Note: the PDK is modified. The flow below ran on ASAP7 with modified .lib files, in which the cells' delays, pin capacitances and power were randomly rescaled. The results are therefore not those of the original ASAP7. The other PDK files (.lef, .gds, wire RC) are unchanged.

==> src/rtl/accel_rf_driver.sv <==
// accel_rf_driver
// ---------------
// Drives a small accelerator through its register-file port. A transaction
// latches five operands when it starts. It writes them to addresses 0..4.
// It then idles for WAIT_CYCLES cycles while the accelerator pipeline drains.
// After that it reads the two result words at addresses 5 and 6 and pulses
// o_done.
//
// Ports
//   i_clk                      single clock, all logic on the rising edge
//   i_reset                    synchronous, active-low reset
//   i_start                    start request, only honoured while idle
//   i_a, i_b, i_k, i_x, i_c    operands (N bits each)
//   o_addr                     register-file address (all ones when idle)
//   o_data                     register-file write data
//   o_RF_WE                    register-file write enable
//   i_rd_data                  read data, valid one cycle after o_addr
//   o_busy                     high whenever a transaction is in flight
//   o_done                     one-cycle pulse when o_res_lo/o_res_hi are fresh
//   o_res_lo, o_res_hi         captured words from addresses 5 and 6
//
// Every output is a register. The combinational block below works out
// next-state values, and those values are loaded into the output registers.
// As a result, the outputs always describe the state that the FSM is
// currently in.

module accel_rf_driver #(
    parameter int N              = 32,
    parameter int RF_Addr_BITNES = 3,
    parameter int WAIT_CYCLES    = 6    // legal range 1..255
) (
    input  logic                      i_clk,
    input  logic                      i_reset,
    input  logic                      i_start,
    input  logic [N-1:0]              i_a,
    input  logic [N-1:0]              i_b,
    input  logic [N-1:0]              i_k,
    input  logic [N-1:0]              i_x,
    input  logic [N-1:0]              i_c,
    output logic [RF_Addr_BITNES-1:0] o_addr,
    output logic [N-1:0]              o_data,
    output logic                      o_RF_WE,
    input  logic [N-1:0]              i_rd_data,
    output logic                      o_busy,
    output logic                      o_done,
    output logic [N-1:0]              o_res_lo,
    output logic [N-1:0]              o_res_hi
);

    localparam logic [2:0] S_IDLE  = 3'd0;
    localparam logic [2:0] S_WR    = 3'd1;
    localparam logic [2:0] S_WAIT  = 3'd2;
    localparam logic [2:0] S_RD_LO = 3'd3;
    localparam logic [2:0] S_RD_HI = 3'd4;
    localparam logic [2:0] S_CAP   = 3'd5;
    localparam logic [2:0] S_DONE  = 3'd6;

    localparam int                        NUM_OPS       = 5;
    localparam logic [2:0]                LAST_WR_IDX   = 3'd4;
    localparam logic [7:0]                WAIT_CNT_INIT = 8'(WAIT_CYCLES);
    localparam logic [RF_Addr_BITNES-1:0] ADDR_IDLE     = '1;
    localparam logic [RF_Addr_BITNES-1:0] ADDR_RES_LO   = RF_Addr_BITNES'(5);
    localparam logic [RF_Addr_BITNES-1:0] ADDR_RES_HI   = RF_Addr_BITNES'(6);

    logic [2:0] state_reg, state_next;
    logic [2:0] wr_idx_reg, wr_idx_next;
    logic [7:0] wait_cnt_reg, wait_cnt_next;

    logic [RF_Addr_BITNES-1:0] addr_next;
    logic [N-1:0]              data_next;
    logic                      we_next;

    logic [N-1:0] op_in  [NUM_OPS];
    logic [N-1:0] op_reg [NUM_OPS];

    // The operand order here matches the write order to addresses 0..4.
    assign op_in[0] = i_a;
    assign op_in[1] = i_b;
    assign op_in[2] = i_k;
    assign op_in[3] = i_x;
    assign op_in[4] = i_c;

    logic start_accept;
    assign start_accept = (state_reg == S_IDLE) && i_start;

    // Operands are latched only when a start is accepted. While busy, the
    // operand inputs may change freely.
    generate
        for (genvar gi = 0; gi < NUM_OPS; gi++) begin : g_op_latch
            always_ff @(posedge i_clk) begin
                if (!i_reset) begin
                    op_reg[gi] <= '0;
                end else if (start_accept) begin
                    op_reg[gi] <= op_in[gi];
                end
            end
        end
    endgenerate

    // Next-state logic.
    always_comb begin
        state_next    = state_reg;
        wr_idx_next   = wr_idx_reg;
        wait_cnt_next = wait_cnt_reg;
        case (state_reg)
            S_IDLE: begin
                if (i_start) begin
                    state_next  = S_WR;
                    wr_idx_next = 3'd0;
                end
            end
            S_WR: begin
                if (wr_idx_reg == LAST_WR_IDX) begin
                    state_next    = S_WAIT;
                    wait_cnt_next = WAIT_CNT_INIT;
                end else begin
                    wr_idx_next = wr_idx_reg + 3'd1;
                end
            end
            S_WAIT: begin
                // The counter is loaded with WAIT_CYCLES on entry, so the
                // FSM spends exactly that many cycles in this state.
                if (wait_cnt_reg <= 8'd1) begin
                    state_next = S_RD_LO;
                end else begin
                    wait_cnt_next = wait_cnt_reg - 8'd1;
                end
            end
            S_RD_LO: state_next = S_RD_HI;
            S_RD_HI: state_next = S_CAP;
            S_CAP:   state_next = S_DONE;
            S_DONE:  state_next = S_IDLE;
            default: state_next = S_IDLE;
        endcase
    end

    // Bus values for the state being entered. On the IDLE->WR edge the
    // operand registers are still loading, so the first word is taken
    // straight from the inputs.
    always_comb begin
        addr_next = ADDR_IDLE;
        data_next = '0;
        we_next   = 1'b0;
        case (state_next)
            S_WR: begin
                we_next   = 1'b1;
                addr_next = RF_Addr_BITNES'(wr_idx_next);
                data_next = (state_reg == S_IDLE) ? op_in[wr_idx_next]
                                                  : op_reg[wr_idx_next];
            end
            S_RD_LO: addr_next = ADDR_RES_LO;
            S_RD_HI: addr_next = ADDR_RES_HI;
            default: ;
        endcase
    end

    always_ff @(posedge i_clk) begin
        if (!i_reset) begin
            state_reg    <= S_IDLE;
            wr_idx_reg   <= 3'd0;
            wait_cnt_reg <= 8'd0;
            o_addr       <= ADDR_IDLE;
            o_data       <= '0;
            o_RF_WE      <= 1'b0;
            o_busy       <= 1'b0;
            o_done       <= 1'b0;
            o_res_lo     <= '0;
            o_res_hi     <= '0;
        end else begin
            state_reg    <= state_next;
            wr_idx_reg   <= wr_idx_next;
            wait_cnt_reg <= wait_cnt_next;
            o_addr       <= addr_next;
            o_data       <= data_next;
            o_RF_WE      <= we_next;
            o_busy       <= (state_next != S_IDLE);
            o_done       <= (state_next == S_DONE);
            // Read data trails the address by one cycle. Address 5 is
            // presented in RD_LO, so its data arrives during RD_HI. Address 6
            // is presented in RD_HI, so its data arrives during CAP.
            if (state_reg == S_RD_HI) begin
                o_res_lo <= i_rd_data;
            end
            if (state_reg == S_CAP) begin
                o_res_hi <= i_rd_data;
            end
        end
    end

endmodule
==> config.mk <==
export PLATFORM = asap7
export DESIGN_NAME = accel_rf_driver
export DESIGN_NICKNAME = d
export VERILOG_FILES = /design/src/rtl/accel_rf_driver.sv
export SDC_FILE = /design/constraint.sdc
export NUM_CORES = 1
export LEC_CHECK = 0
export ABC_AREA = 0
export BUFFER_PORTS_ARGS = -buffer_cell BUFx2_ASAP7_75t_R
export CORE_ASPECT_RATIO = 1.25
export CORE_MARGIN = 2
export CORE_UTILIZATION = 30
export CORNER = WC
export CTS_CLUSTER_DIAMETER = 5
export CTS_CLUSTER_SIZE = 14
export DETAILED_ROUTE_END_ITERATION = 16
export GPL_ROUTABILITY_DRIVEN = 0
export RECOVER_POWER = 25
export SYNTH_ARGS = -nofsm -noshare
export SYNTH_HDL_FRONTEND = slang
export SYNTH_SLANG_ARGS = --single-unit
export WC_NLDM_LIB_FILES = /design/modified/asap7sc7p5t_AO_RVT_SS_nldm_211120.lib /design/modified/asap7sc7p5t_INVBUF_RVT_SS_nldm_220122.lib /design/modified/asap7sc7p5t_OA_RVT_SS_nldm_211120.lib /design/modified/asap7sc7p5t_SIMPLE_RVT_SS_nldm_211120.lib /design/modified/asap7sc7p5t_SEQ_RVT_SS_nldm_220123.lib
==> constraint.sdc <==
# times in ps, capacitances in fF
create_clock -name i_clk -period 800 [get_ports i_clk]
set_input_delay 40 -clock i_clk [delete_from_list [all_inputs] [get_ports i_clk]]
set_output_delay 40 -clock i_clk [all_outputs]
set_load 3 [all_outputs]
==> asap7_excerpts/config.mk <==
# From asap7/config.mk (excerpt)
# The design's config.mk overrides what is set with ?=.
export DONT_USE_CELLS          = *x1p*_ASAP7* *xp*_ASAP7*
export DONT_USE_CELLS          += SDF* ICG*
export PLACE_DENSITY ?= 0.60
export MIN_ROUTING_LAYER       ?= M2
export MIN_CLK_ROUTING_LAYER   ?= M4
export MAX_ROUTING_LAYER       ?= M7
==> asap7_excerpts/tech.lef <==
# From asap7/lef/asap7_tech_1x_201209.lef (excerpt)
LAYER M2
  TYPE ROUTING ;
  DIRECTION HORIZONTAL ;
  WIDTH 0.018 ;
  PITCH 0.045 0.036 ;
END M2
LAYER M3
  TYPE ROUTING ;
  DIRECTION VERTICAL ;
  PITCH 0.036 ;
  WIDTH 0.018 ;
END M3
LAYER M4
  TYPE ROUTING ;
  DIRECTION HORIZONTAL ;
  PITCH 0.048 ;
  WIDTH 0.024 ;
END M4
LAYER M5
  TYPE ROUTING ;
  DIRECTION VERTICAL ;
  PITCH 0.048 ;
  WIDTH 0.024 ;
END M5
LAYER M6
  TYPE ROUTING ;
  DIRECTION HORIZONTAL ;
  PITCH 0.064 ;
  WIDTH 0.032 ;
END M6
LAYER M7
  TYPE ROUTING ;
  DIRECTION VERTICAL ;
  PITCH 0.064 ;
  WIDTH 0.032 ;
  TYPE ROUTING ;
  DIRECTION VERTICAL ;
END M7
# From asap7/lef/asap7sc7p5t_28_R_1x_220121a.lef (excerpt)
SITE asap7sc7p5t
  CLASS CORE ;
  SIZE 0.054 BY 0.270 ;
END asap7sc7p5t
==> asap7_excerpts/setRC.tcl <==
# From asap7/setRC.tcl (excerpt)
# kohm/um and fF/um, for estimates until the routed wires are extracted.
set_layer_rc -layer M2 -resistance 4.62311E-02 -capacitance 1.84542E-01
set_layer_rc -layer M3 -resistance 3.63251E-02 -capacitance 1.53955E-01
set_layer_rc -layer M4 -resistance 2.03083E-02 -capacitance 1.89434E-01
set_layer_rc -layer M5 -resistance 1.93005E-02 -capacitance 1.71593E-01
set_layer_rc -layer M6 -resistance 1.18619E-02 -capacitance 1.76146E-01
set_layer_rc -layer M7 -resistance 1.25311E-02 -capacitance 1.47030E-01
set_wire_rc -signal -resistance 3.23151E-02 -capacitance 1.73323E-01
set_wire_rc -clock -resistance 5.13971E-02 -capacitance 1.44549E-01
==> asap7_excerpts/modified/cells.lib <==
/* Modified .lib (not the original ASAP7 values) */
/* Excerpt of the modified library that the flow read. It holds, for a selection of cell families,
   the type with the most instances after synthesis of the first run. Some cells of the worst setup
   path after layout of the first run are included. Some of that path's arcs have their delay table,
   with only the index points near the path's slews and loads. Where several tables fit an arc's
   edges, the slowest sets its delay; tables that set no delay on this path are left out. Further
   tables are examples, with their first few index points only. Units and nominal conditions, the
   same in each file, are given once. Other cells, attributes and tables are omitted. */
/* /design/modified/asap7sc7p5t_AO_RVT_SS_nldm_211120.lib (modified) */
library (asap7sc7p5t_AO_RVT_SS_nldm_211120) {
  delay_model : table_lookup;
  capacitive_load_unit (1,ff);
  leakage_power_unit : "1pW";
  time_unit : "1ps";
  voltage_unit : "1V";
  nom_voltage : 0.63;
  lu_table_template (delay_template_7x7_x1) {
    variable_1 : input_net_transition;
    variable_2 : total_output_net_capacitance;
  }
  cell (AO21x1_ASAP7_75t_R) {
    area : 0.08748;
    leakage_power () {
      value : 1292.41;
    }
    pin (Y) {
      direction : output;
      function : "(A1 * A2) + (B)";
      max_capacitance : 46.08;
      timing () {
        related_pin : "B";
        timing_sense : positive_unate;
        timing_type : combinational;
        when : "(!A1 * A2)";
        cell_fall (delay_template_7x7_x1) {
          index_1 ("40, 80, 160");
          index_2 ("1.44, 2.88");
          values ( \
            "58.4006, 68.9066", \
            "67.8106, 78.7637", \
            "81.0514, 92.3715" \
          );
        }
      }
    }
    pin (A1) {
      direction : input;
      capacitance : 0.637987;
      rise_capacitance : 0.637987;
      fall_capacitance : 0.628754;
    }
    pin (A2) {
      direction : input;
      capacitance : 0.655032;
      rise_capacitance : 0.654737;
      fall_capacitance : 0.655032;
    }
    pin (B) {
      direction : input;
      capacitance : 0.656135;
      rise_capacitance : 0.651423;
      fall_capacitance : 0.656135;
    }
  }
}
/* /design/modified/asap7sc7p5t_INVBUF_RVT_SS_nldm_220122.lib (modified) */
library (asap7sc7p5t_INVBUF_RVT_SS_nldm_211120) {
  lu_table_template (delay_template_7x7_x1) {
    variable_1 : input_net_transition;
    variable_2 : total_output_net_capacitance;
  }
  cell (BUFx2_ASAP7_75t_R) {
    area : 0.0729;
    leakage_power () {
      value : 1546.44;
    }
    pin (Y) {
      direction : output;
      function : "A";
      max_capacitance : 92.16;
    }
    pin (A) {
      direction : input;
      capacitance : 0.602735;
      rise_capacitance : 0.602735;
      fall_capacitance : 0.602586;
    }
  }
  cell (BUFx6f_ASAP7_75t_R) {
    area : 0.1458;
    pin (Y) {
      direction : output;
      function : "A";
      max_capacitance : 184.32;
      timing () {
        related_pin : "A";
        timing_sense : positive_unate;
        timing_type : combinational;
        cell_rise (delay_template_7x7_x1) {
          index_1 ("20, 40, 80");
          index_2 ("46.08, 92.16, 184.32");
          values ( \
            "100.177, 167.253, 301.126", \
            "109.123, 176.19, 310.057", \
            "122.186, 189.17, 323.048" \
          );
        }
      }
    }
    pin (A) {
      direction : input;
      capacitance : 1.3319;
      rise_capacitance : 1.3319;
      fall_capacitance : 1.33044;
    }
  }
  cell (INVx1_ASAP7_75t_R) {
    area : 0.04374;
    leakage_power () {
      value : 297.006;
    }
    pin (Y) {
      direction : output;
      function : "!A";
      max_capacitance : 46.08;
      timing () {
        related_pin : "A";
        timing_sense : negative_unate;
        timing_type : combinational;
        cell_fall (delay_template_7x7_x1) {
          index_1 ("40, 80, 160");
          index_2 ("2.88, 5.76");
          values ( \
            "38.6283, 55.5057", \
            "53.2736, 74.2262", \
            "72.7118, 102.453" \
          );
        }
      }
    }
    pin (A) {
      direction : input;
      capacitance : 0.711882;
      rise_capacitance : 0.711882;
      fall_capacitance : 0.711078;
    }
  }
}
/* /design/modified/asap7sc7p5t_OA_RVT_SS_nldm_211120.lib (modified) */
library (asap7sc7p5t_OA_RVT_SS_nldm_211120) {
  lu_table_template (delay_template_7x7_x1) {
    variable_1 : input_net_transition;
    variable_2 : total_output_net_capacitance;
  }
  power_lut_template (power_template_7x7_x1) {
    variable_1 : input_transition_time;
    variable_2 : total_output_net_capacitance;
  }
  cell (OA211x2_ASAP7_75t_R) {
    area : 0.11664;
    leakage_power () {
      value : 1414.17;
    }
    pin (Y) {
      direction : output;
      function : "(A1 * B * C) + (A2 * B * C)";
      max_capacitance : 92.16;
      internal_power () {
        related_pin : "C";
        when : "(!A1 * A2 * B)";
        rise_power (power_template_7x7_x1) {
          index_1 ("5, 10, 20");
          index_2 ("1.44, 2.88");
          values ( \
            "0.121131, 0.124306", \
            "0.120562, 0.123745", \
            "0.119559, 0.122995" \
          );
        }
      }
    }
    pin (A1) {
      direction : input;
      capacitance : 0.502295;
      rise_capacitance : 0.49956;
      fall_capacitance : 0.502295;
    }
    pin (A2) {
      direction : input;
      capacitance : 0.534357;
      rise_capacitance : 0.534357;
      fall_capacitance : 0.533858;
    }
    pin (B) {
      direction : input;
      capacitance : 0.405086;
      rise_capacitance : 0.405086;
      fall_capacitance : 0.399528;
    }
    pin (C) {
      direction : input;
      capacitance : 0.416423;
      rise_capacitance : 0.416423;
      fall_capacitance : 0.408779;
    }
  }
  cell (OAI21x1_ASAP7_75t_R) {
    area : 0.11664;
    pin (Y) {
      direction : output;
      function : "(!A1 * !A2) + (!B)";
      max_capacitance : 46.08;
      timing () {
        related_pin : "A2";
        timing_sense : negative_unate;
        timing_type : combinational;
        cell_rise (delay_template_7x7_x1) {
          index_1 ("40, 80");
          index_2 ("1.44, 2.88");
          values ( \
            "32.5095, 43.5533", \
            "40.4218, 53.5148" \
          );
        }
      }
    }
    pin (A1) {
      direction : input;
      capacitance : 1.14135;
      rise_capacitance : 1.14135;
      fall_capacitance : 1.13051;
    }
    pin (A2) {
      direction : input;
      capacitance : 0.970547;
      rise_capacitance : 0.970547;
      fall_capacitance : 0.968474;
    }
    pin (B) {
      direction : input;
      capacitance : 1.29599;
      rise_capacitance : 1.29497;
      fall_capacitance : 1.29599;
    }
  }
}
/* /design/modified/asap7sc7p5t_SIMPLE_RVT_SS_nldm_211120.lib (modified) */
library (asap7sc7p5t_SIMPLE_RVT_SS_nldm_211120) {
  lu_table_template (delay_template_7x7_x1) {
    variable_1 : input_net_transition;
    variable_2 : total_output_net_capacitance;
  }
  power_lut_template (power_template_7x7_x1) {
    variable_1 : input_transition_time;
    variable_2 : total_output_net_capacitance;
  }
  cell (AND3x1_ASAP7_75t_R) {
    area : 0.08748;
    leakage_power () {
      value : 874.524;
    }
    pin (Y) {
      direction : output;
      function : "(A * B * C)";
      max_capacitance : 46.08;
      timing () {
        related_pin : "A";
        timing_sense : positive_unate;
        timing_type : combinational;
        cell_rise (delay_template_7x7_x1) {
          index_1 ("5, 10, 20");
          index_2 ("0.72, 1.44");
          values ( \
            "38.8356, 45.9004", \
            "40.3015, 47.3246", \
            "43.6618, 50.7055" \
          );
        }
      }
    }
    pin (A) {
      direction : input;
      capacitance : 0.718755;
      rise_capacitance : 0.71663;
      fall_capacitance : 0.718755;
    }
    pin (B) {
      direction : input;
      capacitance : 0.669584;
      rise_capacitance : 0.669584;
      fall_capacitance : 0.657599;
    }
    pin (C) {
      direction : input;
      capacitance : 0.668549;
      rise_capacitance : 0.668549;
      fall_capacitance : 0.654248;
    }
  }
  cell (NAND2x1_ASAP7_75t_R) {
    area : 0.08748;
    leakage_power () {
      value : 581.343;
    }
    pin (Y) {
      direction : output;
      function : "(!A) + (!B)";
      max_capacitance : 46.08;
      timing () {
        related_pin : "A";
        timing_sense : negative_unate;
        timing_type : combinational;
        cell_rise (delay_template_7x7_x1) {
          index_1 ("5, 10");
          index_2 ("0.72, 1.44, 2.88");
          values ( \
            "17.6626, 23.2631, 34.2282", \
            "19.6026, 25.2513, 36.2619" \
          );
        }
      }
      internal_power () {
        related_pin : "B";
        rise_power (power_template_7x7_x1) {
          index_1 ("5, 10");
          index_2 ("0.72, 1.44");
          values ( \
            "0.100642, 0.10379", \
            "0.0965088, 0.10045" \
          );
        }
      }
    }
    pin (A) {
      direction : input;
      capacitance : 1.07288;
      rise_capacitance : 1.07288;
      fall_capacitance : 1.03521;
    }
    pin (B) {
      direction : input;
      capacitance : 1.07236;
      rise_capacitance : 1.07225;
      fall_capacitance : 1.07236;
    }
  }
  cell (NOR2x1_ASAP7_75t_R) {
    area : 0.08748;
    leakage_power () {
      value : 513.961;
    }
    pin (Y) {
      direction : output;
      function : "(!A * !B)";
      max_capacitance : 46.08;
      timing () {
        related_pin : "A";
        timing_sense : negative_unate;
        timing_type : combinational;
        cell_rise (delay_template_7x7_x1) {
          index_1 ("5, 10, 20");
          index_2 ("0.72, 1.44");
          values ( \
            "16.7336, 22.3138", \
            "18.6922, 24.3137", \
            "22.0826, 27.7462" \
          );
        }
      }
    }
    pin (A) {
      direction : input;
      capacitance : 0.996617;
      rise_capacitance : 0.967878;
      fall_capacitance : 0.996617;
    }
    pin (B) {
      direction : input;
      capacitance : 1.01299;
      rise_capacitance : 1.01299;
      fall_capacitance : 1.01117;
    }
  }
  cell (OR3x1_ASAP7_75t_R) {
    area : 0.08748;
    leakage_power () {
      value : 612.887;
    }
    pin (Y) {
      direction : output;
      function : "(A) + (B) + (C)";
      max_capacitance : 46.08;
    }
    pin (A) {
      direction : input;
      capacitance : 0.763359;
      rise_capacitance : 0.763359;
      fall_capacitance : 0.76233;
    }
    pin (B) {
      direction : input;
      capacitance : 0.710155;
      rise_capacitance : 0.70099;
      fall_capacitance : 0.710155;
    }
    pin (C) {
      direction : input;
      capacitance : 0.710879;
      rise_capacitance : 0.698461;
      fall_capacitance : 0.710879;
    }
  }
  cell (OR4x1_ASAP7_75t_R) {
    area : 0.10206;
    pin (Y) {
      direction : output;
      function : "(A) + (B) + (C) + (D)";
      max_capacitance : 46.08;
      timing () {
        related_pin : "A";
        timing_sense : positive_unate;
        timing_type : combinational;
        cell_fall (delay_template_7x7_x1) {
          index_1 ("80, 160, 320");
          index_2 ("1.44, 2.88");
          values ( \
            "82.5565, 94.0337", \
            "98.5151, 110.359", \
            "122.425, 134.73" \
          );
        }
      }
    }
    pin (A) {
      direction : input;
      capacitance : 0.770043;
      rise_capacitance : 0.770043;
      fall_capacitance : 0.766126;
    }
    pin (B) {
      direction : input;
      capacitance : 0.708733;
      rise_capacitance : 0.699839;
      fall_capacitance : 0.708733;
    }
    pin (C) {
      direction : input;
      capacitance : 0.703136;
      rise_capacitance : 0.692146;
      fall_capacitance : 0.703136;
    }
    pin (D) {
      direction : input;
      capacitance : 0.729675;
      rise_capacitance : 0.716254;
      fall_capacitance : 0.729675;
    }
  }
  cell (XNOR2x2_ASAP7_75t_R) {
    area : 0.16038;
    leakage_power () {
      value : 2459.97;
    }
    pin (Y) {
      direction : output;
      function : "(A * B) + (!A * !B)";
      max_capacitance : 92.16;
      timing () {
        related_pin : "A";
        timing_sense : positive_unate;
        timing_type : combinational;
        when : "B";
        cell_rise (delay_template_7x7_x1) {
          index_1 ("5, 10, 20");
          index_2 ("1.44, 2.88, 5.76");
          values ( \
            "31.2591, 37.028, 46.9956", \
            "32.5564, 38.3273, 48.2959", \
            "35.1132, 40.8736, 50.8453" \
          );
        }
      }
    }
    pin (A) {
      direction : input;
      capacitance : 0.902191;
      rise_capacitance : 0.901377;
      fall_capacitance : 0.902191;
    }
    pin (B) {
      direction : input;
      capacitance : 0.858791;
      rise_capacitance : 0.858791;
      fall_capacitance : 0.773648;
    }
  }
}
/* /design/modified/asap7sc7p5t_SEQ_RVT_SS_nldm_220123.lib (modified) */
library (asap7sc7p5t_SEQ_RVT_SS_nldm_220123) {
  lu_table_template (delay_template_7x7) {
    variable_1 : input_net_transition;
    variable_2 : total_output_net_capacitance;
  }
  power_lut_template (passive_power_template_7x1) {
    variable_1 : input_transition_time;
  }
  cell (DFFHQNx1_ASAP7_75t_R) {
    area : 0.2916;
    leakage_power () {
      value : 1322.26;
    }
    pin (QN) {
      direction : output;
      function : "IQN";
      max_capacitance : 46.08;
      timing () {
        related_pin : "CLK";
        timing_sense : non_unate;
        timing_type : rising_edge;
        cell_rise (delay_template_7x7) {
          index_1 ("20, 40, 80");
          index_2 ("5.76, 11.52");
          values ( \
            "115.641, 153.635", \
            "122.435, 160.434", \
            "132.8, 170.79" \
          );
        }
      }
    }
    pin (CLK) {
      direction : input;
      capacitance : 0.522566;
      rise_capacitance : 0.522483;
      fall_capacitance : 0.522566;
      internal_power () {
        when : "(!D * !QN)";
        fall_power (passive_power_template_7x1) {
          index_1 ("5, 10");
          values ( \
            "0.555101, 0.552515" \
          );
        }
      }
    }
    pin (D) {
      direction : input;
      capacitance : 0.613929;
      rise_capacitance : 0.613929;
      fall_capacitance : 0.606829;
    }
    ff (IQN,IQNN) {
      clocked_on : "CLK";
      next_state : "!D";
    }
  }
}
(results with the modified .lib)
# Word-level counts from Yosys, hierarchy flattened
# Memory sizes are Yosys's and may differ from the RTL's.
# Cells that the tools add are included.
[totals]
memories = 1
ramBits = 160
inputBits = 195
register_bits = 116
output_inout_bits = 102
[classes]
order_cmp = 2
reduce_logical = 6
bitwise = 6
mux = 25
eq_ne = 12
add_sub_neg = 2
[memory_table]
columns = ["name", "depth", "width", "read_ports", "rd_ports_with_merged_regs", "write_ports", "line", "source"]
rows = [
  ["op_reg", 5, 32, 1, 0, 5, "74", "logic [N-1:0] op_reg [NUM_OPS];"],
]
[op_table]
columns = ["cell", "n"]
rows = [
  ["32-bit two-way mux", 8],
  ["32-bit binary-select mux with 3-bit select", 1],
  ["3-bit one-hot mux with 6 select lines", 1],
  ["8-bit two-way mux", 2],
  ["8-bit one-hot mux with 2 select lines", 1],
  ["3-bit equality test (second input constant)", 5],
  ["3-bit two-way mux", 5],
  ["3-bit by 2-bit equality test with 1-bit output (second input constant)", 3],
  ["3-bit one-hot mux with 3 select lines", 1],
  ["8-bit by 1-bit <= comparator with 1-bit output (second input constant)", 1],
  ["8-bit by 1-bit subtractor with 8-bit output (second input constant)", 1],
  ["3-bit by 1-bit equality test with 1-bit output (second input constant)", 2],
  ["3-bit one-hot mux with 2 select lines", 1],
  ["1-bit two-way mux", 5],
  ["1-bit bitwise OR", 5],
  ["4-bit >= comparator (second input constant)", 1],
  ["2-bit != test (second input constant)", 2],
  ["3-bit inverter with 4-bit output", 1],
  ["3-bit by 1-bit adder with 3-bit output (second input constant)", 1],
  ["3-bit zero test", 1],
  ["3-bit AND reduction", 1],
  ["3-bit nonzero test", 1],
  ["2-bit AND reduction", 1],
  ["2-bit nonzero test", 1],
  ["1-bit logical AND", 1],
]

# Longest topological paths before layout
# Gate-level depths: netlist of the first run.
[logic_depth]
word_depth = 8
mapped_depth = 9
depth_no_buf = 6

# Worst setup path after synthesis of the first run
# OpenSTA, ideal clock, no wires.
[synth_timing]
path_type = "register -> register"
from = "register state_reg[2]"
to = "register o_data[22]"
required_time_ps = 770.0
arrival_ps = 568.5
path_stages_with_launch = 9
slack_ps = 201.5
path_buffers = 2
path_cell_list = "DFFHQNx1 INVx1 OR4x1 BUFx3 BUFx2 OA211x2 AOI211x1 AO21x1 AO22x2"
[synth_between]
elab_chain_cells = 7
word_cells_on_any_way = 19
classes_between = "6 x eq/ne; 9 x mux; 1 x bitwise; 2 x reduce/logical; 1 x memory"
[synth_rtl]
columns = ["item", "line", "source"]
rows = [
  ["start: declaration", "65", "logic [2:0] state_reg, state_next;"],
  ["start signal: assignment", "170", "state_reg <= state_next;"],
  ["3-bit by 1-bit equality test with 1-bit output / 3-bit zero test (equally long branches)", "105, 148", ""],
  ["3-bit one-hot mux with 2 select lines", "105", "case (state_reg)"],
  ["3-bit inverter with 4-bit output (implied by the code)", "148", "data_next = (state_reg == S_IDLE) ? op_in[wr_idx_next]"],
  ["32-bit binary-select mux with 3-bit select", "148", ""],
  ["32-bit two-way mux (implied by the code) (2 in a row)", "148", ""],
  ["32-bit two-way mux", "148", ""],
  ["end signal: assignment", "174", "o_data <= data_next;"],
  ["end: declaration", "41", "output logic [N-1:0] o_data,"],
]
# Several ways; a longest one is shown, not always the timed one. The select of a mux whose other input is x is not followed.
# A chain may end at the register's enable or synchronous reset.

# Worst setup path after layout of the first run
[layout_timing]
from = "register state_reg[2]"
to = "register o_data[13]"
# The elaborated chain is that of the path after synthesis.

# Cells and area after synthesis of the first run, for the excerpt's cell types
[synth_cell_usage]
columns = ["cell", "n", "total_area_um2"]
rows = [
  ["OA211x2", 291, 33.942],
  ["DFFHQNx1", 276, 80.482],
  ["NAND2x1", 261, 22.832],
  ["INVx1", 141, 6.167],
  ["AO21x1", 133, 11.635],
  ["BUFx2", 126, 9.185],
  ["OR3x1", 39, 3.412],
  ["NOR2x1", 38, 3.324],
  ["AND3x1", 10, 0.875],
  ["XNOR2x2", 7, 1.123],
  ["BUFx6f", 7, 1.021],
  ["OAI21x1", 3, 0.350],
  ["OR4x1", 3, 0.306],
  ["types not in the excerpt (19)", 191, 27.600],
  ["all cells", 1526, 202.254],
]

# Cell delays on the worst setup path of the routed design of the first run
# Extracted parasitics: loads include the wires, and delays are computed at the effective capacitance, not at the whole load.
[layout_path_start]
path_type = "register -> register"
launch_clk_at_ps = 209.9
[layout_arcs]
columns = ["cell", "arc", "edges", "wire_delay_in_ps", "input_slew_ps", "fanout", "load_cap_fF", "cell_delay_ps", "t_out_ps"]
rows = [
  ["DFFHQNx1", "CLK to QN", "rise to rise", 0.0, 26.2, 7, 5.79, 117.6, 327.5],
  ["INVx1", "A to Y", "rise to fall", 0.5, 100.1, 6, 5.52, 79.1, 407.0],
  ["OR4x1", "A to Y", "fall to fall", 0.5, 93.3, 2, 2.70, 95.1, 502.7],
  ["OAI21x1", "A2 to Y", "fall to rise", 0.3, 49.9, 2, 2.73, 44.8, 547.7],
  ["BUFx6f", "A to Y", "rise to rise", 0.1, 62.7, 65, 67.01, 128.5, 676.3],
  ["AOI211x1", "A2 to Y", "rise to fall", 34.2, 267.8, 1, 0.79, 99.7, 810.3],
  ["AO21x1", "B to Y", "fall to fall", 0.1, 103.8, 1, 2.06, 76.4, 886.7],
  ["AO22x2", "A2 to Y", "fall to fall", 0.5, 43.2, 1, 0.89, 61.2, 948.4],
]
[layout_path_end]
arrival_ps = 948.5
required_time_ps = 990.0
slack_ps = 41.5

(results with the modified .lib)
==> results.yml, run 1 <==
yosys:
  synth-warning-count: 4
  yosys.area_share.simple: 0.1627
  netlist-cell-type-count: 32
  main_combinational_cell_family_by_area_after_synthesis: "compound AO/OA/AOI/OAI gates"
  register_bit_total_from_synthesis: 276
  post_synth_xor_area_fraction: 0.006344
  postSynth.asyncResetShare: 0
  yosys_most_used_dff: "DFFHQNx1_ASAP7_75t_R"
  synthesis.instances: 1526
  synth_compound_area_frac: 0.3368
  avgSynthCellArea_um2: 0.1325
  synth_nets: 1721
  seq_area_frac_synth: 0.3979
  synthAdderAreaFrac: 0
  total_standard_cell_area_after_synthesis_um2: 202.3
setup_path:
  critical-path-max-stage-delay_ps: 129
  worst_path_max_delay_cell: "BUFx6f_ASAP7_75t_R"
  r2r.worst_path.cells: 7
  path_depth: 7
  critical_path_class: "flop to flop"
  cp_cell_sequence: "INVx1, OR4x1, OAI21x1, BUFx6f, AOI211x1, AO21x1, AO22x2"
  timing.critical_path.arrival_ps: 948
  worst-endpoint-required_ps: 990
  endpoint: "o_data[13]$_SDFF_PN0_"
  worst_r2r_endpoint: "o_data[13]$_SDFF_PN0_"
  crit_path_max_fanout: 65
  critPathTopFamily: "compound AO/OA/AOI/OAI gates"
  setup.reg_to_reg.worst_slack_ps: 42
  worstReg2RegStart: "state_reg[2]$_SDFF_PN0_"
  startpoint: "state_reg[2]$_SDFF_PN0_"
  worstSetupEndpointType: "flop"
  timing.critical_path.buf_inv: 2
  crit_path_start_kind: "flop"
detailed_routing:
  vias: 18830
  number_of_nets_still_failing_antenna_checks_after_routing: 0
  wl_per_cell_um: 2.546
  viasPerCell: 7.091
  totalWireLength_um: 6761
  drcViolationCount: 0
  detailedRoute.firstPassIterationCount: 4
  drt_first_iter_violations: 449
sta:
  timing_max_transition_violations_final: 0
  final-hold-violation-count: 0
  min_period_over_period: 0.9481
  finClkSkew_ps: 24.28
  report.final.setup_viol: 0
  fin_tns_setup_ps: 0
  timing.fmax_mhz: 1318
  tightestPinTransition_ps: 285.2
  slew_headroom: 0.1088
  rsz_0062_raised_after_global_routing: "false"
  finalCriticalPeriod_ps: 758.5
floorplan:
  dieWidth_um: 27.22
  die-area_um2: 899.1
  die_h_um: 33.03
  floorplan.io_pins: 297
  floorplan.initialDensity: 0.3051
  core_region_area_um2: 663.0
  row_count: 106
grt:
  grt_pass1_vias: 16290
  grt_overflow_total: 0
  global_route.usage.total: 0.08391
  wire_length_of_the_first_global_routing_pass_um: 9471
  grt_start_max_net_pins: 196
clocking:
  clock-sinks: 276
  cts_root_buffer: "BUFx8_ASAP7_75t_R"
  cts.clk_slew.worst_paths_ps: 28
  cts_htree_levels: 2
  tritoncts_buffer_count: 49
  tritoncts: "done"
  worst_skew_pair.late_latency_ps: 211
  cts.path.max_buffers: 3
  cts.repair_timing.setup_buffer_count: 0
layout:
  layout.core_utilization: 0.4424
  antenna_cells_inserted: 0
  areaGrowthSynthToFinish_pct: 45.03
  drive_above_1_share: 0.5863
  largest_register_ff_count: 160
  finish.net_count: 2598
power:
  leakage_nw: 2520
  power_density_mw_per_mm2: 4174
  power.ir.vdd_worst_v: 0.001887
placement:
  detailed_place_hpwl_um: 4287
  placement.io_buffers: 296
min_path:
  hold_class: "input port to flop"
job:
  cap_violations: 0
status:
  status: "completed"
==> power breakdown <==
part | total, W | internal, W | switching, W
Sequential | 0.000448 | 0.000430 | 0.0000171
Combinational | 0.000201 | 0.0000928 | 0.000106
Clock | 0.000576 | 0.000343 | 0.000232
Total | 0.00122 | 0.000867 | 0.000355
==> layout make-up <==
type	count	area (µm²)
fill	3194	369.7
multi-input combinational	948	102.4
timing repair buffer	985	74.02
tap	212	6.182
clock inverter	31	5.934
clock buffer	61	18.04
inverter	143	6.269
sequential	276	80.53
==> synth_stat cells (all sizes together) (5+ instances only) <==
cell / number / share of area
DFFHQN: 276 / 0.40
XNOR2: 7 / 0.0056
AND4: 5 / 0.0025
AOI211: 34 / 0.029
AOI221: 32 / 0.032
AO22: 32 / 0.023
AO32: 32 / 0.018
OA21: 7 / 0.0035
NAND2: 261 / 0.11
OR3: 39 / 0.017
BUF: 159 / 0.065
NOR2: 39 / 0.017
AO21: 133 / 0.058
AND2: 10 / 0.0046
INV: 143 / 0.031
AND3: 11 / 0.0048
OA211: 291 / 0.17
==> worst reg2reg max path, stage delays in order, from the launching register on <==
cell                  delay [ps]
DFFHQNx1_ASAP7_75t_R         118
INVx1_ASAP7_75t_R             80
OR4x1_ASAP7_75t_R             96
OAI21x1_ASAP7_75t_R           45
BUFx6f_ASAP7_75t_R           129
AOI211x1_ASAP7_75t_R         134
AO21x1_ASAP7_75t_R            76
AO22x2_ASAP7_75t_R            62
==> worst min-delay path by stage <==
stage | startpoint | end | slack [ps] | depth (start not counted)
floorplan | i_rd_data[0] | o_res_hi[0]$_SDFFE_PN0P_ | 78 | 1
global placement | i_rd_data[22] | o_res_hi[22]$_SDFFE_PN0P_ | 115 | 2
detailed placement | i_rd_data[7] | o_res_hi[7]$_SDFFE_PN0P_ | 116 | 2
CTS | i_b[29] | op_reg[1][29]$_SDFFCE_PN0P_ | -108 | 2
global route | i_x[26] | op_reg[3][26]$_SDFFCE_PN0P_ | -0.3 | 5
finish | i_x[19] | o_data[19]$_SDFF_PN0_ | 7 | 5
==> cell usage in the layout, fill, tap and decap left out, types with 4 or more instances in the layout <==
cell type / count
NAND2x1_ASAP7_75t_R: 260
AOI211x1_ASAP7_75t_R: 34
BUFx4f_ASAP7_75t_R: 5
AO32x1_ASAP7_75t_R: 32
NOR2x1_ASAP7_75t_R: 38
XNOR2x2_ASAP7_75t_R: 7
BUFx3_ASAP7_75t_R: 4
AOI221x1_ASAP7_75t_R: 32
BUFx2_ASAP7_75t_R: 962
BUFx16f_ASAP7_75t_R: 46
AND4x1_ASAP7_75t_R: 5
INVx1_ASAP7_75t_R: 142
AND3x1_ASAP7_75t_R: 10
CKINVDCx5p33_ASAP7_75t_R: 9
AO21x1_ASAP7_75t_R: 133
AO22x2_ASAP7_75t_R: 32
OR3x1_ASAP7_75t_R: 39
DFFHQNx1_ASAP7_75t_R: 273
BUFx8_ASAP7_75t_R: 6
OA211x2_ASAP7_75t_R: 291
INVx6_ASAP7_75t_R: 7
INVx3_ASAP7_75t_R: 7
CKINVDCx6p67_ASAP7_75t_R: 4
BUFx24_ASAP7_75t_R: 6
BUFx5_ASAP7_75t_R: 5
BUFx6f_ASAP7_75t_R: 9
AND2x2_ASAP7_75t_R: 9
OA21x2_ASAP7_75t_R: 7
==> logic make-up (layout without fill, tap and decap cells) <==
logic type,Yosys count,in the layout
compound gates,568,568
xor+xnor,8,8
buf+inv,302,1220
flops,276,276
simple gates,372,372
==> per-layer routing <==
| layer | track usage | routed length (µm) | vias to the layer above |
|---|---|---|---|
| M7 | 0 | 0 | - |
| M6 | 0 | 0 | 0 |
| M5 | 0.03540 | 379 | 0 |
| M4 | 0.04309 | 860 | 203 |
| M3 | 0.1629 | 3201 | 1346 |
| M2 | 0.1705 | 2320 | 10080 |
| M1 | - | - | 7202 |
==> per-stage QoR <==
step                      instance area [µm²]  hold WS [ps]  setup slack (ps)  instances  power (W)
after floorplan                         202.3         78.08             201.5       1526  0.0005806
after global placement                  221.0         115.3             85.06       1902  0.0006132
after detailed placement                221.0         115.7             76.66       1902  0.0006142
after CTS                               274.2        -107.9             38.79       2395   0.001208
after global routing                    293.3       -0.2613             21.39       2656   0.001256
final                                   293.3         6.842             41.52       2656   0.001225
==> repair_timing <==
| action | 4_1_cts | 5_1_grt |
|---|---|---|
| setup endpoints to repair | 0 | 24 |
| endpoints found under the hold margin | 261 | 131 |
| hold buffers | 401 | 261 |
| resized for setup | 0 | 3 |
(Power assumes the default switching activity.)
==> inputs of run 2 (changes only) <==
--- a/config.mk
+++ b/config.mk
@@ -9,2 +9,3 @@
 export BUFFER_PORTS_ARGS = -buffer_cell BUFx2_ASAP7_75t_R
+export CAP_MARGIN = 5
 export CORE_ASPECT_RATIO = 1.25
==> constraint.sdc (replaced) <==
# times in ps, capacitances in fF
create_clock -name i_clk -period 800 [get_ports i_clk]
set_input_delay 120 -clock i_clk [delete_from_list [all_inputs] [get_ports i_clk]]
set_output_delay 120 -clock i_clk [all_outputs]
set_load 3 [all_outputs]
(results with the modified .lib)
==> results.yml, run 2 (synthesis results as in run 1) <==
status:
  status: "complete, but fails checks"
  failed_checks: "slew limit"
floorplan:
  row_count: 106
  dieWidth_um: 27.22
  die-area_um2: 899.1
  core_region_area_um2: 663.0
  floorplan.initialDensity: 0.3051
  floorplan.io_pins: 297
  die_h_um: 33.03
placement:
  placement.io_buffers: 296
  detailed_place_hpwl_um: 4433
layout:
  mostFrequentLayoutCell: "BUFx2_ASAP7_75t_R"
  drive_above_1_share: 0.4920
  layout.cells.most_common_list: "519 x BUFx2_ASAP7_75t_R, 291 x OA211x2_ASAP7_75t_R, 275 x DFFHQNx1_ASAP7_75t_R, 260 x NAND2x1_ASAP7_75t_R, 142 x INVx1_ASAP7_75t_R"
  areaGrowthSynthToFinish_pct: 27.77
  finish.net_count: 2153
  largest_register_ff_count: 160
  antenna_cells_inserted: 0
grt:
  global_route.usage.total: 0.08093
  grt_pass1_vias: 15120
  grt_start_max_net_pins: 126
  wire_length_of_the_first_global_routing_pass_um: 9098
  grt_overflow_total: 0
setup_path:
  crit_path_start_kind: "flop"
  worst-endpoint-required_ps: 975
  setup.reg_to_reg.worst_slack_ps: 18
  timing.critical_path.arrival_ps: 957
  crit_path_max_fanout: 125
  worstSetupEndpointType: "flop"
  critical_path_class: "flop to flop"
detailed_routing:
  dr_wl_m4_um: 728
  wl_m2_um: 2296
  vias: 16560
  drt_first_iter_violations: 457
  amount_of_wire_on_m3_after_detailed_routing_um: 3035
  detailedRoute.firstPassIterationCount: 4
  viasPerCell: 7.506
  wl_per_cell_um: 2.874
  totalWireLength_um: 6341
  number_of_nets_still_failing_antenna_checks_after_routing: 0
  drcViolationCount: 0
sta:
  rsz_0062_raised_after_global_routing: "false"
  timing.fmax_mhz: 1278
  finalCriticalPeriod_ps: 782.3
  hold_slack_ps: 11.22
  final-hold-violation-count: 0
  slew_headroom: -0.1271
  report.final.setup_viol: 0
  finClkSkew_ps: 31.77
  timing_max_transition_violations_final: 77
  tightestPinTransition_ps: 360.7
  fin_tns_setup_ps: 0
  min_period_over_period: 0.9778
clocking:
  worst_skew_pair.late_latency_ps: 217
  clock-sinks: 276
  tritoncts: "done"
  cts.repair_timing.setup_buffer_count: 0
  post_cts_hold_buffer_count: 203
  postCtsResizedCells: 0
  cts.clk_slew.worst_paths_ps: 26
  cts.path.max_buffers: 3
  tritoncts_buffer_count: 44
  cts_htree_levels: 2
  cts_root_buffer: "BUFx8_ASAP7_75t_R"
min_path:
  hold_class: "input port to flop"
power:
  power.ir.vdd_worst_v: 0.001917
  leakage_nw: 2051
  power_density_mw_per_mm2: 4481
  design_power_w: 0.001158
job:
  cap_violations: 0
[run 2: cell types whose count changed in the layout (fill, tap and decap cells not counted), sizes merged]
cell and delta:
CKINVDC -6, BUF -444
[run 2: final cells by class]
cell class / instances / area, µm²
fill: 3057 / 404.6
inverter: 143 / 6.269
sequential: 276 / 80.50
multi-input combinational: 948 / 102.4
clock buffer: 57 / 17.06
tap: 212 / 6.182
clock inverter: 25 / 4.024
timing repair buffer: 545 / 42.03
[run 2: worst paths after layout]
path	start	endpoint	depth (start not counted)
worst max-delay path	state_reg[0]$_SDFF_PN0_	op_reg[4][24]$_SDFFCE_PN0P_	6
worst min-delay path	i_k[8]	op_reg[2][8]$_SDFFCE_PN0P_	3
worst max register to register	state_reg[0]$_SDFF_PN0_	op_reg[4][24]$_SDFFCE_PN0P_	6
worst min register to register	op_reg[2][31]$_SDFFCE_PN0P_	op_reg[2][31]$_SDFFCE_PN0P_	2
[run 2: metrics by stage]
stage	utilization	instances	instance area [µm²]	setup slack, ps
detailed placement	0.3341	1907	221.5	65.37
global route	0.3898	2206	258.4	8.419
global placement	0.3341	1907	221.5	64.17
floorplan	-	1526	202.3	201.5
finish	0.3898	2206	258.4	17.74
CTS	0.3883	2192	257.4	33.17
[run 2: report_power, final]
group	switching [W]	internal, W	total (W)	leakage (nW)
clock	0.000214	0.000326	0.000540	323
sequential	0.0000175	0.000430	0.000448	315
combinational	0.0000956	0.0000725	0.000170	1410
[run 2: per-layer routing]
layer	part of all wire	track usage	vias to the layer above
M1	-	-	6307
M7	0	0	-
M6	0	0	0
M5	0.044	0.02242	0
M2	0.36	0.1693	9010
M4	0.11	0.03815	194
M3	0.48	0.1643	1048
[run 2: worst max-delay path, cell delays in order, from the launching register on]
cell                  delay [ps]
DFFHQNx1_ASAP7_75t_R         135
AND3x2_ASAP7_75t_R            96
BUFx10_ASAP7_75t_R           105
NAND2x2_ASAP7_75t_R           73
BUFx24_ASAP7_75t_R            97
NAND2x1_ASAP7_75t_R           66
OA211x2_ASAP7_75t_R           62
==> inputs of run 3 (changes only) <==
==> constraint.sdc (replaced) <==
# times in ps, capacitances in fF
create_clock -name i_clk -period 800 [get_ports i_clk]
set_input_delay 160 -clock i_clk [delete_from_list [all_inputs] [get_ports i_clk]]
set_output_delay 160 -clock i_clk [all_outputs]
set_load 3 [all_outputs]
(results with the modified .lib)
==> results.yml, run 3 (synthesis results as in run 1) <==
placement:
  dpl-instance-area_um2: 221.4
  placement.io_buffers: 296
  dpl_worst_slack_ps: 73.79
  detailed_place_hpwl_um: 4304
detailed_routing:
  viasPerCell: 7.816
  vias: 15650
  wl_per_cell_um: 3.108
  drcViolationCount: 0
  detailedRoute.firstPassIterationCount: 4
  number_of_nets_still_failing_antenna_checks_after_routing: 0
  totalWireLength_um: 6222
  drt_first_iter_violations: 416
grt:
  grt_overflow_total: 0
  wire_length_of_the_first_global_routing_pass_um: 8731
  global_route.usage.total: 0.07848
  grt_start_max_net_pins: 137
  grt_pass1_vias: 14150
setup_path:
  worstSetupEndpointType: "flop"
  crit_path_start_kind: "flop"
  critical_path_class: "flop to flop"
  crit_path_max_fanout: 65
  timing.critical_path.arrival_ps: 973
  worst-endpoint-required_ps: 980
floorplan:
  core_region_area_um2: 663.0
  die-area_um2: 899.1
  floorplan.initialDensity: 0.3051
  dieWidth_um: 27.22
  die_h_um: 33.03
  floorplan.io_pins: 297
  row_count: 106
clocking:
  clock-sinks: 276
  post_cts_hold_buffer_count: 0
  worst_skew_pair.late_latency_ps: 207
  cts_htree_levels: 2
  tritoncts_buffer_count: 45
  cts.clk_slew.worst_paths_ps: 27
  tritoncts: "done"
  cts_root_buffer: "BUFx8_ASAP7_75t_R"
  cts.path.max_buffers: 3
sta:
  finalCriticalPeriod_ps: 793.5
  hold_slack_ps: 21.03
  final-hold-violation-count: 0
  setup_slack_ps: 6.492
  timing.fmax_mhz: 1260
  report.final.setup_viol: 0
  finClkSkew_ps: 22.14
  timing_max_transition_violations_final: 132
  slew_headroom: -0.5032
  fin_tns_setup_ps: 0
  tightestPinTransition_ps: 481.0
  min_period_over_period: 0.9919
layout:
  areaGrowthSynthToFinish_pct: 20.70
  layout.core_utilization: 0.3682
  layout.cells.most_common_list: "318 x BUFx2_ASAP7_75t_R, 291 x OA211x2_ASAP7_75t_R, 275 x DFFHQNx1_ASAP7_75t_R, 260 x NAND2x1_ASAP7_75t_R, 142 x INVx1_ASAP7_75t_R"
  finish.net_count: 1949
  antenna_cells_inserted: 0
  fin_area_um2: 244.1
  mostFrequentLayoutCell: "BUFx2_ASAP7_75t_R"
  drive_above_1_share: 0.4341
  largest_register_ff_count: 160
power:
  internal_power_w: 0.0008020
  power_density_mw_per_mm2: 4584
  pwr-share-clk: 0.459
  switchingPower_w: 0.0003153
  leakage_nw: 1902
  power.ir.vdd_worst_v: 0.001843
  p_seq_frac: 0.400
  power.share.combinational: 0.141
  switching_share: 0.2817
status:
  status: "complete, but fails checks"
  failed_checks: "slew limit"
job:
  cap_violations: 0
min_path:
  hold_class: "input port to flop"
==> run 3: cell types whose count changed in the layout (fill, tap and decap cells not counted), sizes merged <==
cell | before | now
BUF | 602 | 402
CKINVDC | 7 | 9
INV | 161 | 155
==> run 3: path summary, 6_finish.rpt <==
check | startpoint | to | slack (ps) | depth (start not counted)
hold reg to reg | op_reg[2][10]$_SDFFCE_PN0P_ | op_reg[2][10]$_SDFFCE_PN0P_ | 137 | 2
hold / removal | i_k[4] | op_reg[2][4]$_SDFFCE_PN0P_ | 21 | 2
setup / recovery | state_reg[0]$_SDFF_PN0_ | op_reg[4][4]$_SDFFCE_PN0P_ | 6 | 9
setup reg to reg | state_reg[0]$_SDFF_PN0_ | op_reg[4][4]$_SDFFCE_PN0P_ | 6 | 9
==> run 3: stage by stage <==
step / std cells / power (W)
detailed placement: 1908 / 0.0006148
CTS: 1991 / 0.001121
global placement: 1908 / 0.0006139
global route: 2002 / 0.001149
floorplan: 1526 / 0.0005806
finish: 2002 / 0.001119
==> run 3: layout make-up <==
class                   instances  area, µm²
well taps                     212      6.182
fillers                      3018      418.9
clock buffers                  62      16.53
inverters                     143      6.269
multi-input cells             948      102.4
repair buffers                340      28.29
clock inverters                21      3.995
flip-flops and latches        276      80.50
==> run 3: what timing repair did <==
action / in CTS / in global routing
endpoints found under the setup margin: 0 / 54
gates resized for setup: 0 / 2
setup buffers: 0 / 6
==> run 3: routing by layer <==
layer	wire (µm)	GRT usage
M6	0	0
M2	2156	0.1586
M4	896	0.05097
M5	545	0.04381
M3	2623	0.1370
M7	0	0
==> run 3: critical path: stages (launching register included) <==
cell                  delay [ps]
DFFHQNx1_ASAP7_75t_R         102
AND3x2_ASAP7_75t_R            59
BUFx10_ASAP7_75t_R            59
BUFx24_ASAP7_75t_R            77
BUFx24_ASAP7_75t_R            86
NAND2x2_ASAP7_75t_R           81
BUFx6f_ASAP7_75t_R            66
BUFx16f_ASAP7_75t_R           55
NAND2x1_ASAP7_75t_R           31
OA211x2_ASAP7_75t_R           72
==> run 3: power groups by stage <==
stage               combinational (W)  clock [W]  sequential (W)
detailed placement           0.000154          0        0.000460
global route                 0.000167   0.000534        0.000448
floorplan                    0.000122          0        0.000458
CTS                          0.000155   0.000518        0.000447
finish                       0.000158   0.000513        0.000447
global placement             0.000153          0        0.000460
